`config.mk`:
```
export PLATFORM = asap7
export DESIGN_NAME = img_reader_pipe
export DESIGN_NICKNAME = d
export VERILOG_FILES = /design/src/rtl/img_reader_pipe.sv
export SDC_FILE = /design/constraint.sdc
export NUM_CORES = 1
export LEC_CHECK = 0
export ABC_AREA = 0
export BUFFER_PORTS_ARGS = -buffer_cell BUFx2_ASAP7_75t_R
export CAP_MARGIN = 30
export CELL_PAD_IN_SITES_DETAIL_PLACEMENT = 2
export CELL_PAD_IN_SITES_GLOBAL_PLACEMENT = 2
export CORE_AREA = 2 2 19.7 19.9
export CORNER = BC
export CTS_BUF_LIST = BUFx4_ASAP7_75t_R BUFx8_ASAP7_75t_R
export CTS_CLUSTER_DIAMETER = 30
export CTS_CLUSTER_SIZE = 25
export DETAILED_ROUTE_END_ITERATION = 10
export DIE_AREA = 0 0 21.7 21.9
export PLACE_DENSITY_LB_ADDON = 0.2
export SYNTH_ARGS = -nofsm -noshare
export SYNTH_HDL_FRONTEND = slang
export SYNTH_SLANG_ARGS = --single-unit
```
`constraint.sdc`:
```
# times in ps, capacitances in fF
create_clock -name clk -period 1020 [get_ports clk]
set_clock_uncertainty 10 [all_clocks]
set_input_delay 204 -clock clk [delete_from_list [all_inputs] [get_ports clk]]
set_output_delay 204 -clock clk [all_outputs]
set_load 2 [all_outputs]
```
`src/rtl/img_reader_pipe.sv`:
```
// Pipelined image-window reader: places an RGB565 image on the VGA raster with 1x/2x/4x upscaling.
// Optional 1-pixel white border around the window when IMG_BORDER_EN is defined.
module img_reader_pipe #(
  parameter int IMG_W    = 320,
  parameter int IMG_H    = 240,
  parameter int ADDR_W   = 17,
  parameter int ROM_LAT  = 1,
  parameter int V_ACTIVE = 480
) (
  input  logic              clk,
  input  logic              reset,
  input  logic              de_in,
  input  logic              hsync_in,
  input  logic              vsync_in,
  input  logic [9:0]        x_in,
  input  logic [9:0]        y_in,
  input  logic [9:0]        x0_in,
  input  logic [9:0]        y0_in,
  input  logic [1:0]        scale_in,
  output logic [ADDR_W-1:0] addr,
  input  logic [15:0]       rom_data,
  output logic [3:0]        r_port,
  output logic [3:0]        g_port,
  output logic [3:0]        b_port,
  output logic              de_out,
  output logic              hsync_out,
  output logic              vsync_out
);

  localparam int L = ROM_LAT + 2;

  logic [9:0]        x0_q, x0_d, y0_q, y0_d;
  logic [1:0]        scale_q, scale_d;
  logic [ADDR_W-1:0] addr_q, addr_d;
  logic [L-1:0]      de_pipe_q, de_pipe_d, hs_pipe_q, hs_pipe_d, vs_pipe_q, vs_pipe_d;
  logic [L-2:0]      show_pipe_q, show_pipe_d;
  logic [11:0]       rgb_q, rgb_d;
  logic [11:0]       xi, yi, x0w, y0w, span_x, span_y, rel_x, rel_y;
  logic              show;
  logic              unused_rom_bits;

  assign unused_rom_bits = ^{rom_data[11], rom_data[6:5], rom_data[0]};

  // Window geometry is only latched during vertical blanking so it never moves mid-frame.
  always_comb begin
    x0_d    = x0_q;
    y0_d    = y0_q;
    scale_d = scale_q;
    if (!de_in && ({2'b00, y_in} >= 12'(V_ACTIVE))) begin
      x0_d    = x0_in;
      y0_d    = y0_in;
      scale_d = (scale_in == 2'd3) ? 2'd0 : scale_in;
    end
  end

  // 12-bit compares keep x0+span from wrapping at 4x, so oversize windows clip.
  always_comb begin
    xi     = {2'b00, x_in};
    yi     = {2'b00, y_in};
    x0w    = {2'b00, x0_q};
    y0w    = {2'b00, y0_q};
    span_x = 12'(IMG_W) << scale_q;
    span_y = 12'(IMG_H) << scale_q;
    show   = de_in && (xi >= x0w) && (xi < x0w + span_x) &&
             (yi >= y0w) && (yi < y0w + span_y);
    rel_x  = (xi - x0w) >> scale_q;
    rel_y  = (yi - y0w) >> scale_q;
    addr_d = show ? ADDR_W'(24'(rel_y) * 24'(IMG_W) + 24'(rel_x)) : '0;
  end

  always_comb begin
    de_pipe_d   = {de_pipe_q[L-2:0], de_in};
    hs_pipe_d   = {hs_pipe_q[L-2:0], hsync_in};
    vs_pipe_d   = {vs_pipe_q[L-2:0], vsync_in};
    show_pipe_d = {show_pipe_q[L-3:0], show};
  end

`ifdef IMG_BORDER_EN
  logic         border;
  logic [L-2:0] border_pipe_q, border_pipe_d;

  // The ring is the one-pixel-larger rectangle minus the window itself.
  always_comb begin
    border = de_in && !show &&
             (xi + 12'd1 >= x0w) && (xi < x0w + span_x + 12'd1) &&
             (yi + 12'd1 >= y0w) && (yi < y0w + span_y + 12'd1);
    border_pipe_d = {border_pipe_q[L-3:0], border};
  end

  always_ff @(posedge clk or posedge reset) begin
    if (reset) border_pipe_q <= '0;
    else       border_pipe_q <= border_pipe_d;
  end
`endif

  // ROM data arrives one stage before the output register, together with the delayed flags.
  always_comb begin
    rgb_d = 12'h000;
    if (show_pipe_q[L-2]) begin
      rgb_d = {rom_data[15:12], rom_data[10:7], rom_data[4:1]};
    end
`ifdef IMG_BORDER_EN
    else if (border_pipe_q[L-2]) begin
      rgb_d = 12'hFFF;
    end
`endif
  end

  always_ff @(posedge clk or posedge reset) begin
    if (reset) begin
      x0_q        <= '0;
      y0_q        <= '0;
      scale_q     <= '0;
      addr_q      <= '0;
      de_pipe_q   <= '0;
      hs_pipe_q   <= '0;
      vs_pipe_q   <= '0;
      show_pipe_q <= '0;
      rgb_q       <= '0;
    end else begin
      x0_q        <= x0_d;
      y0_q        <= y0_d;
      scale_q     <= scale_d;
      addr_q      <= addr_d;
      de_pipe_q   <= de_pipe_d;
      hs_pipe_q   <= hs_pipe_d;
      vs_pipe_q   <= vs_pipe_d;
      show_pipe_q <= show_pipe_d;
      rgb_q       <= rgb_d;
    end
  end

  assign addr      = addr_q;
  assign r_port    = rgb_q[11:8];
  assign g_port    = rgb_q[7:4];
  assign b_port    = rgb_q[3:0];
  assign de_out    = de_pipe_q[L-1];
  assign hsync_out = hs_pipe_q[L-1];
  assign vsync_out = vs_pipe_q[L-1];

endmodule

```
# Yosys cells after proc, flatten, opt, wreduce, memory -nomap -nowiden

Index checks and enable logic that the tools add are counted.

Bits in registers: 62
ROM bits: 0
RAM bits: 0
Memories kept: 0
Bits in latches: 0

Multipliers: 1
Magnitude comparators: 5
Bitwise operators: 0
Shift-type cells: 4
Mux-type cells: 3
Equality and inequality tests: 1
Div/mod/pow operators: 0
Add/subtract/negate cells: 5
Reductions and logical operators: 6

Operators by type and width:

| cell                                                                                 | number |
|---|---|
| 10-bit by 12-bit adder with 12-bit output                                            | 2 |
| 10-bit by 12-bit < comparator with 1-bit output                                      | 2 |
| 12-bit by 2-bit >> shifter with 12-bit output                                        | 2 |
| 10-bit by 10-bit subtractor with 11-bit output                                       | 2 |
| 10-bit greater-or-equal comparator                                                   | 2 |
| 17-bit by 12-bit adder with 17-bit output                                            | 1 |
| 17-bit 2-to-1 mux                                                                    | 1 |
| 12-bit by 3-bit multiplier with 11-bit output, second input constant                 | 1 |
| 12-bit 2-to-1 mux                                                                    | 1 |
| 8-bit by 2-bit left shift with 12-bit output, first input constant                   | 1 |
| 9-bit by 2-bit left shift with 12-bit output, first input constant                   | 1 |
| 10-bit by 9-bit greater-or-equal comparator with 1-bit output, second input constant | 1 |
| 1-bit logical AND                                                                    | 5 |
| 2-bit equality test, second input constant                                           | 1 |
| 2-bit 2-to-1 mux                                                                     | 1 |
| 1-bit zero test                                                                      | 1 |

# Longest topological paths before layout

Gate-level depths: netlist (run 1).

Word-level depth: 7
Gate-level depth with buffers: 21

# Least setup slack after synthesis (run 1)

No wires, ideal clock.

Path type: input-to-reg
Start: in y_in[2]
End: reg addr_q[15], in the netlist addr[15]
Setup time: 14.7 ps
Setup slack: 320.4 ps
Data arrival time: 674.9 ps
Stages on the path: 21
Cells stage by stage: BUFx6f AO22x2 OA22x2 OA211x2 BUFx6f OA21x2 MAJx2 MAJx2 INVx1 FAx1 NAND2x1 OA21x2 AND2x2 AOI221x1 OR3x1 OA211x2 OAI22x1 AO22x1 XOR2x2 AND5x1 OA21x2

Word-level cells in the longest chain between the ends: 5
Elaborated cells on any way between the ends: 9
Those cells by class: 2 x add/sub; 1 x mul; 2 x order compare; 1 x shift; 1 x mux; 2 x reduce/logical

Ends and longest elaborated chain:

| item                                           | line | text |
|---|---|---|
| start, declared                                | 16   | `input logic [9:0] y_in,` |
| 10-bit by 10-bit subtractor with 11-bit output | 67   | `rel_y = (yi - y0w) >> scale_q;` |
| 12-bit by 2-bit >> shifter with 12-bit output  | 67   |  |
| 12-bit by 3-bit multiplier with 11-bit output  | 68   | `addr_d = show ? ADDR_W'(24'(rel_y) * 24'(IMG_W) + 24'(rel_x)) : '0;` |
| 17-bit by 12-bit adder with 17-bit output      | 68   |  |
| 17-bit 2-to-1 mux (*)                          | 68   |  |
| named net addr_d[15]                           | 34   | `logic [ADDR_W-1:0] addr_q, addr_d;` |
| end signal, assigned                           | 124  | `addr_q <= addr_d;` |
| end, declared                                  | 34   |  |

Mark *: on every way through the listed nets, which the timed path passes. The rest lies on a longest branch.
A chain may end at the register's enable or synchronous reset.

# Final worst setup path (run 1)

Same ends and word-level chain as after synthesis.

==> out/metrics.yaml, run 1 <==
timing:
  max-slew-margin-rel_pct: 37.9
  drv_slew: 0
  final.setup.tns_ps: 0
  timing_hold_violations_final: 0
  setup_viol: 0
  fin_crit_sh_pct: 68.5
  tightest_slew_ps: 199
  max_freq_mhz: 1430
  rsz0062_at_grt: "no"
  period_minus_slack_ps: 698
routing:
  wl_microns: 2090
  vias_per_cell: 6.71
  first_pass_iters: 4
  drt-initial-drc-count: 133
  wire_per_inst_microns: 2.26
  final_antenna_net_count: 0
  drc: 0
  vias: 6227
yosys:
  synth_seq_area_share_pct: 27.1
  synth.most_common_cell: "INVx1"
  yosys.area.top_type: "DFFASRHQNx1"
  yosys.area.top_type_share_pct: 27.1
  ys_types: 42
  netlist_top_cells_count: "68 x INVx1, 62 x DFFASRHQNx1, 54 x OA21x2"
  synth_cells: 668
  synth_warnings: 1
  synth_area_per_cell_sq_um: 0.130
  syn_area_sq_um: 86.6
  ys_ff_latch: 62
  synth_flop_cell: "DFFASRHQNx1"
  async_flop_share_pct: 100
  synth_area_leaders: "DFFASRHQNx1 27%, XNOR2x2 6.5%, OA21x2 6.4%"
setup_path:
  cp_cell_sequence: "BUFx2 -> AO22x2 -> OA22x2 -> OA211x2 -> OA21x2 -> MAJx2 -> MAJx2 -> INVx1 -> FAx1 -> NAND2x1 -> OA21x2 -> AND2x2 -> AOI221x1 -> OR3x1 -> OA211x2 -> OAI22x1 -> AO22x1 -> XOR2x2 -> AND5x1 -> OA21x2"
  worst_path_most_repeated_cell: "OA21x2"
  path_max_fanout: 8
  start_kind: "input pin"
  r2r-start: "y0_q[4]"
  cp_slowest_cell: "FAx1"
  critPathMaxStageDelay_ps: 81
  critical_path_required_ps: 1043
  cp-startpoint: "y_in[2]"
  critical_path_class: "in -> reg"
  cp-end-kind: "flop"
  cp_data_arrival_time_ps: 722
grt:
  grt_start_max_net_pins: 63
  grt_overflow: 0
  track_usage_pct: 5.31
  first_global_vias: 6200
  grt_first_pass_wirelength_microns: 3320
worst_hold_path:
  hold_start: "de_pipe_q[0]"
  hp-class: "reg -> reg"
cts:
  cts.path.max_buffers: 2
  htreeDepth: 3
  cts_resized: 0
  cts_tree: "built"
  path_clk_slew_ps: 18
  cts_root_buf: "BUFx4"
  clock-sinks: 62
  cts_setup_buffers: 0
  hold_buffers: 0
  insertion_delay_ps: 48
  cts_buffers: 9
floorplan:
  row_count: 65
  die_x_microns: 21.7
  io_pins: 95
  initial_core_util_pct: 28.0
  core_sq_um: 309
  dieArea_sq_um: 475
  die_y_microns: 21.9
cells_and_area:
  fill_cells: 1749
  areaGrowthSynthToFinish_pct: 13.9
  finish.utilization_pct: 31.9
  final_nets: 864
  drive_gt1_share_pct: 45.2
  multiInputGateArea_sq_um: 56.6
  diodes: 0
  final-seq-area_sq_um: 23.5
power_and_ir_drop:
  power.density_mw_per_mm2: 5950
  peakVddDrop_uv: 1070
  power.leakage_nw: 57.2
placed_design:
  dpl.hpwl_microns: 1690
  io_buffers: 90
  gp_congestion: 0.537
status:
  status: "complete, no violations"
job:
  cap_violations: 0
## kinds of logic after synthesis
| kind of cell | synth area share (%) |
|---|---|
| xor+xnor | 11.7 |
| simple gates | 22.7 |
| buf+inv | 7.42 |
| flops | 27.1 |
| compound gates | 26.3 |
| fa+ha+maj | 4.76 |
| other cells | 0.0505 |
## layer usage
| layer | up-vias | global-route usage [%] | wire [microns] |
|---|---|---|---|
| M1 | 2458 | - | - |
| M4 | 46 | 2.01 | 128 |
| M7 | - | 0 | 0 |
| M6 | 0 | 0 | 0 |
| M2 | 3544 | 12.1 | 921 |
| M3 | 179 | 10.4 | 981 |
| M5 | 0 | 1.28 | 63 |
## power breakdown
group / internal [mW] / switching [mW] / leakage, nW / total [mW]
logic: 0.229 / 0.198 / 49.1 / 0.427
registers: 0.0776 / 0.0124 / 6.88 / 0.0900
clock network: 0.0294 / 0.0404 / 1.24 / 0.0698
total: 0.336 / 0.251 / 57.2 / 0.587
## worst paths after layout
check,end,slack (ps),cells past startpoint
max,addr[15],322,20
min,de_pipe_q[1],19,1
max reg2reg,addr[15],422,19
min reg2reg,de_pipe_q[1],19,1
max in group asynchronous,y0_q[8],770,3
min in group asynchronous,rgb_q[0],159,2
## through the flow
stage	instances	setup slack, ps	hold slack (ps)	power (mW)	instance area (sq um)
after floorplan	729	320	20.8	0.485	89.3
after global placement	911	275	21.0	0.517	96.4
after detailed placement	911	269	21.5	0.523	96.4
after CTS	927	319	19.2	0.593	98.3
after global routing	928	307	20.3	0.615	98.6
final	928	322	18.9	0.587	98.6
## layout make-up
| class | count | area share (%) |
|---|---|---|
| Sequential cell | 62 | 23.8 |
| Clock buffer | 10 | 1.11 |
| Tie cell | 62 | 2.75 |
| Tap cell | 130 | 3.84 |
| Inverter | 68 | 3.03 |
| Multi-Input combinational cell | 496 | 57.4 |
| Timing Repair Buffer | 94 | 7.25 |
| Clock inverter | 6 | 0.754 |
## registers in the layout (all words and copies together) (netlist names)
register and count:
scale_q 2, x0_q 10, hs_pipe_q 3, de_pipe_q 3, show_pipe_q 2, rgb_q 12
y0_q 10, vs_pipe_q 3, addr 17
## critical path, delay by kind of cell
kind                     cells  cell delay [ps]
adder cells (fa/ha/maj)      3              121
AO/OA/AOI/OAI               10              229
XOR/XNOR                     1               26
buffers and inverters        2               30
AND/OR/NAND/NOR              4              106
## placed cells by master (no fill, tap or decap), types with 8 or more instances in the layout
| cell | n |
|---|---|
| OA21x2 | 54 |
| XNOR2x2 | 35 |
| OAI21x1 | 13 |
| TIEHIx1 | 62 |
| AO21x1 | 37 |
| AND2x2 | 42 |
| XOR2x2 | 26 |
| AO22x1 | 8 |
| DFFASRHQNx1 | 62 |
| AOI21x1 | 13 |
| BUFx2 | 90 |
| OR3x1 | 21 |
| AND4x1 | 9 |
| MAJx2 | 19 |
| NOR2x1 | 24 |
| OR2x2 | 21 |
| BUFx4 | 9 |
| OA211x2 | 34 |
| AND3x1 | 23 |
| NAND2x1 | 52 |
| FAx1 | 8 |
| INVx1 | 67 |
No activity file was read; power rests on OpenSTA's default activity.
==> inputs of run 2 (changes only) <==
- ABC_AREA: 0 -> 1
- CORE_AREA: 2 2 19.7 19.9 -> 2 2 20.6 20.8
- DIE_AREA: 0 0 21.7 21.9 -> 0 0 22.6 22.8
- clock period: 1020 -> 720 ps (I/O delays scaled with it)
==> run 2 against run 1 <==
Clock power is 34% higher. Highest routed layer unchanged. Largest cell class unchanged. Sequential power is 44% higher. Largest power group unchanged. Design area grew 10%. Critical path type unchanged.
==> out/metrics.yaml, run 2 <==
status:
  status: "complete, no violations"
grt:
  grt_util_m3_pct: 9.93
  grt_first_pass_wirelength_microns: 3480
  grt_start_max_net_pins: 38
  first_global_vias: 6435
  m4_usage_pct: 2.12
  m2_usage_pct: 12.7
  busiest_layer: "M2"
  track_usage_pct: 5.22
  grt_overflow: 0
cells_and_area:
  largest_register_ffs: 17
  areaGrowthSynthToFinish_pct: 14.1
  final_common_cell: "INVx1"
  drive_gt1_share_pct: 26.0
  diodes: 0
  final_nets: 1013
  postLayoutCellArea_sq_um: 109
  final_cell_mix: "149 x INVx1, 90 x BUFx2, 84 x OAI21x1"
setup_path:
  cp-startpoint: "y_in[1]"
  critPathMaxStageDelay_ps: 46
  cp_cell_sequence: "BUFx2 -> INVx1 -> FAx1 -> INVx1 -> OAI21x1 -> XOR2x2 -> NOR2x2 -> AOI21x1 -> NAND2x1 -> NAND2x2 -> XNOR2x2 -> FAx1 -> INVx1 -> FAx1 -> INVx1 -> AND3x1 -> NOR2x1 -> AO21x1 -> INVx1 -> OAI21x1 -> NAND2x1 -> NOR2x2 -> NAND2x2 -> AND3x2"
  r2r-start: "y0_q[1]"
  path_max_fanout: 5
  cp-end-kind: "flop"
  critical_path_required_ps: 743
  path_buf_inv: 6
  cp_slowest_cell: "FAx1"
  start_kind: "input pin"
  worst_path_most_repeated_cell: "INVx1"
  worstReg2RegEnd: "addr[14]"
  critical_path.top_delay_family: "simple AND/OR/NAND/NOR gates"
  cp.depth: 24
  critical_path_class: "in -> reg"
  rrSetupSlack_ps: 160
  reg2reg_depth: 23
  cp_data_arrival_time_ps: 630
  cp-endpoint: "addr[14]"
floorplan:
  io_pins: 95
  die_x_microns: 22.6
  row_count: 69
  core_sq_um: 345
  initial_core_util_pct: 27.6
  dieArea_sq_um: 515
  die_y_microns: 22.8
yosys:
  synth_seq_area_share_pct: 24.7
  synth_area_leaders: "DFFASRHQNx1 25%, OAI21x1 10%, AOI21x1 9.0%"
  yosys.area.top_type_share_pct: 24.7
  synth_area_per_cell_sq_um: 0.119
  netlist_top_cells_count: "150 x INVx1, 84 x OAI21x1, 79 x NOR2x1"
  yosys.area.top_type: "DFFASRHQNx1"
  synth.most_common_cell: "INVx1"
  ys_types: 37
  async_flop_share_pct: 100
  ys_ff_latch: 62
  synth_flop_cell: "DFFASRHQNx1"
  synth_warnings: 1
  synth_cells: 799
  syn_area_sq_um: 95.1
timing:
  fin_crit_sh_pct: 84.2
  rsz0062_at_grt: "no"
  timing_hold_violations_final: 0
  final.setup.tns_ps: 0
  setup_viol: 0
  period_minus_slack_ps: 606
  setup_slack_ps: 114
  max-slew-margin-rel_pct: 47.7
  tightest_slew_ps: 167
  max_freq_mhz: 1650
  drv_slew: 0
routing:
  wire_per_inst_microns: 2.00
  drt-initial-drc-count: 111
  vias_per_cell: 6.03
  first_pass_iters: 3
  wl_microns: 2170
  final_antenna_net_count: 0
  vias: 6544
  drc: 0
cts:
  cts_tree: "built"
  path_clk_slew_ps: 17
  cts_buffers: 9
  cts.path.max_buffers: 2
  cts_resized: 0
  clock-sinks: 62
  hold_buffers: 0
  cts_root_buf: "BUFx4"
  insertion_delay_ps: 48
  cts_setup_buffers: 0
  htreeDepth: 3
power_and_ir_drop:
  power.density_mw_per_mm2: 8030
  power.leakage_nw: 57.2
  power_mw: 0.872
  peakVddDrop_uv: 1500
placed_design:
  dp_slack_ps: 60.8
  gp_congestion: 0.542
  io_buffers: 90
  place_area_sq_um: 107
  dpl.hpwl_microns: 1910
worst_hold_path:
  hp-class: "reg -> reg"
  min_path_cells: 1
job:
  cap_violations: 0
==> run 2: metrics by stage <==
step | hold slack (ps) | std cells | utilization [%]
after global routing | 19.1 | 1085 | 31.5
final | 19.2 | 1085 | 31.5
after detailed placement | 21.3 | 1069 | 30.9
after CTS | 18.5 | 1085 | 31.5
after global placement | 20.9 | 1068 | 30.9
after floorplan | 20.8 | 860 | -
==> run 2: worst register-to-register path, stage delays in order (launching register included) <==
cell and delay [ps]:
DFFASRHQNx1 52, INVx1 25, FAx1 39, INVx1 25, OAI21x1 19, XOR2x2 35, NOR2x2 16, AOI21x1 22
NAND2x1 13, NAND2x2 23, XNOR2x2 31, FAx1 23, INVx1 19, FAx1 46, INVx1 10, AND3x1 22
NOR2x1 15, AO21x1 22, INVx1 10, OAI21x1 10, NAND2x1 18, NOR2x2 12, NAND2x2 10, AND3x2 20
==> run 2: per-layer routing <==
| metal | share of wire, % | vias to the layer above | wire length (microns) |
|---|---|---|---|
| M1 | - | 2742 | - |
| M2 | 46 | 3599 | 992 |
| M3 | 47 | 160 | 1010 |
| M4 | 6.1 | 43 | 132 |
| M5 | 1.5 | 0 | 33 |
| M6 | 0 | 0 | 0 |
| M7 | 0 | - | 0 |
==> run 2: power breakdown <==
part | total [mW] | switching [mW] | internal, mW | leakage [nW]
Sequential | 0.130 | 0.0142 | 0.116 | 6.72
Clock | 0.0932 | 0.0503 | 0.0429 | 1.19
Combinational | 0.649 | 0.390 | 0.259 | 49.3
Total | 0.872 | 0.454 | 0.418 | 57.2
==> run 2: cell type report <==
type                    count  area (sq um)
multi-input cells         555          62.3
repair buffers             95          7.29
fillers                  2063           236
clock inverters             5         0.598
well taps                 138          4.02
flip-flops and latches     62          23.5
clock buffers              11          1.20
tie cells                  62          2.71
inverters                 157          7.00
==> run 2: worst min path at each step <==
stage	from	endpoint	slack (ps)
floorplan	de_pipe_q[0]	de_pipe_q[1]	21
global placement	show_pipe_q[0]	show_pipe_q[1]	21
detailed placement	hs_pipe_q[1]	hs_pipe_q[2]	21
CTS	show_pipe_q[0]	show_pipe_q[1]	19
global route	show_pipe_q[0]	show_pipe_q[1]	19
finish	show_pipe_q[0]	show_pipe_q[1]	19
==> run 2: kinds of logic after synthesis <==
| family | synth area share (%) |
|---|---|
| and+or+nand+nor | 26.6 |
| adders and majority gates | 2.82 |
| other | 0.0460 |
| DFF | 24.7 |
| AOI/OAI and AO/OA | 27.6 |
| xor gates and xnor gates | 8.44 |
| buffers and inverters | 9.81 |
==> inputs of run 3 (changes only) <==
- clock period: 720 -> 530 ps (I/O delays scaled with it)
==> run 3 against run 2 <==
Global-route usage is 0.18 points higher. Final cell count is 9.5% higher. Worst setup slack got worse by 90 ps. Design area is 8.5% higher. Sequential power grew 36%. Register-to-register slack got worse by 130 ps. Sequential cell count did not move. Worst hold slack got worse by 1.3 ps. First-iteration DRC count rose by 7.2%. Critical endpoint unchanged. Largest power group unchanged.
==> out/metrics.yaml, run 3 (synthesized netlist as in run 2, its figures left out) <==
status:
  status: "complete, no violations"
setup_path:
  cp-end-kind: "flop"
  cp-endpoint: "addr[14]"
  path_max_fanout: 4
  cp_cell_sequence: "BUFx2 -> NOR2x2 -> FAx1 -> INVx1 -> OAI21x1 -> XOR2x2 -> OAI21x1 -> NAND2x1 -> AOI21x1 -> OAI21x1 -> INVx2 -> FAx1 -> INVx1 -> FAx1 -> INVx1 -> AND3x1 -> NOR2x1 -> AO21x1 -> INVx1 -> OAI21x1 -> NAND2x1 -> NOR2x2 -> NAND2x2 -> AND3x2"
  reg2reg_depth: 23
  rrSetupSlack_ps: 28
  r2r-start: "y0_q[0]"
  cp-startpoint: "y_in[0]"
  critical_path_class: "in -> reg"
  start_kind: "input pin"
  cp_slowest_cell: "FAx1"
  critPathMaxStageDelay_ps: 44
  critical_path_required_ps: 553
  worstReg2RegEnd: "addr[14]"
  cp_data_arrival_time_ps: 529
cts:
  cts_tree: "built"
  clock-sinks: 62
  cts_root_buf: "BUFx4"
  insertion_delay_ps: 49
  cts_buffers: 9
  htreeDepth: 3
  path_clk_slew_ps: 18
  cts.path.max_buffers: 2
routing:
  drt-m2-wl_microns: 971
  wl_m4_microns: 156
  drt-initial-drc-count: 119
  first_pass_iters: 4
  drc: 0
  route.m3.wl_microns: 1080
  wire_per_inst_microns: 1.89
  vias_per_cell: 5.93
  vias: 7042
  final_antenna_net_count: 0
  wl_microns: 2250
  top_layer: "M5"
placed_design:
  dpl.hpwl_microns: 1990
  dp_slack_ps: -29.4
  io_buffers: 90
  gp_congestion: 0.535
floorplan:
  row_count: 69
  die_x_microns: 22.6
  initial_core_util_pct: 27.6
  die_y_microns: 22.8
  core_sq_um: 345
  dieArea_sq_um: 515
  io_pins: 95
grt:
  grt_first_pass_wirelength_microns: 3610
  grt_start_max_net_pins: 63
  first_global_vias: 7055
  grt_overflow: 0
  track_usage_pct: 5.40
cells_and_area:
  final_nets: 1116
  fill_cells: 2163
  final_common_cell: "INVx1"
  diodes: 0
  areaGrowthSynthToFinish_pct: 23.9
  largest_register_ffs: 17
  final_cell_mix: "146 x INVx1, 104 x BUFx3, 90 x BUFx2"
  drive_gt1_share_pct: 33.6
  finish.utilization_pct: 34.2
job:
  cap_violations: 0
worst_hold_path:
  hp-class: "reg -> reg"
  min_path_cells: 1
  hold_start: "show_pipe_q[0]"
timing:
  fin_crit_sh_pct: 95.5
  timing_hold_violations_final: 0
  tightest_slew_ps: 122
  period_minus_slack_ps: 506
  max-slew-margin-rel_pct: 61.8
  rsz0062_at_grt: "no"
  setup_slack_ps: 24.0
  max_freq_mhz: 1980
  drv_slew: 0
  setup_viol: 0
power_and_ir_drop:
  power.density_mw_per_mm2: 11100
  power.leakage_nw: 65.6
  power_mw: 1.31
  peakVddDrop_uv: 2420
==> run 3: cell type report <==
type | count | area [sq um] | share of cell area [%]
Sequential cell | 62 | 23.5 | 19.9
Multi-Input combinational cell | 555 | 62.3 | 52.9
Clock buffer | 10 | 1.09 | 0.928
Timing Repair Buffer | 198 | 16.4 | 13.9
Inverter | 157 | 7.04 | 5.98
Clock inverter | 6 | 0.744 | 0.631
Tie cell | 62 | 2.71 | 2.30
Tap cell | 138 | 4.02 | 3.41
==> run 3: critical path: cells and delay by family <==
kind,cells,cell delay (ps)
buf+inv,6,78
fa+ha+maj,3,88
simple gates,8,122
xor+xnor,1,35
compound gates,6,94
==> run 3: worst min-delay path by stage <==
stage                     slack (ps)        endpoint
final                             18  show_pipe_q[1]
after global routing              18  show_pipe_q[1]
after CTS                         18  show_pipe_q[1]
after detailed placement          21  show_pipe_q[1]
after global placement            21    vs_pipe_q[2]
after floorplan                   21    de_pipe_q[1]
==> run 3: where the power goes <==
part / internal [mW] / switching [mW] / leakage (nW)
sequential: 0.157 / 0.0197 / 6.72
combinational: 0.451 / 0.553 / 57.6
clock: 0.0564 / 0.0745 / 1.24
==> run 3: repair_timing <==
action / CTS / global route
setup buffers: 0 / 0
resized for setup: 0 / 1
hold buffers: 0 / 0
endpoints found under the setup margin: 0 / 2
==> run 3: metrics by stage <==
stage | TNS [ps] | area, sq um | hold slack [ps] | cells
floorplan | -45.4 | 97.9 | 20.8 | 860
CTS | 0 | 118 | 18.0 | 1187
finish | 0 | 118 | 17.8 | 1188
global placement | -81.0 | 116 | 20.9 | 1171
global route | 0 | 118 | 17.9 | 1188
detailed placement | -107 | 116 | 21.3 | 1171
==> run 3: routing by layer <==
metal	vias to the layer above	GRT usage, %
M7	-	0
M6	0	0
M5	0	0.967
M4	50	2.26
M3	174	10.7
M2	3870	12.3
M1	2948	-
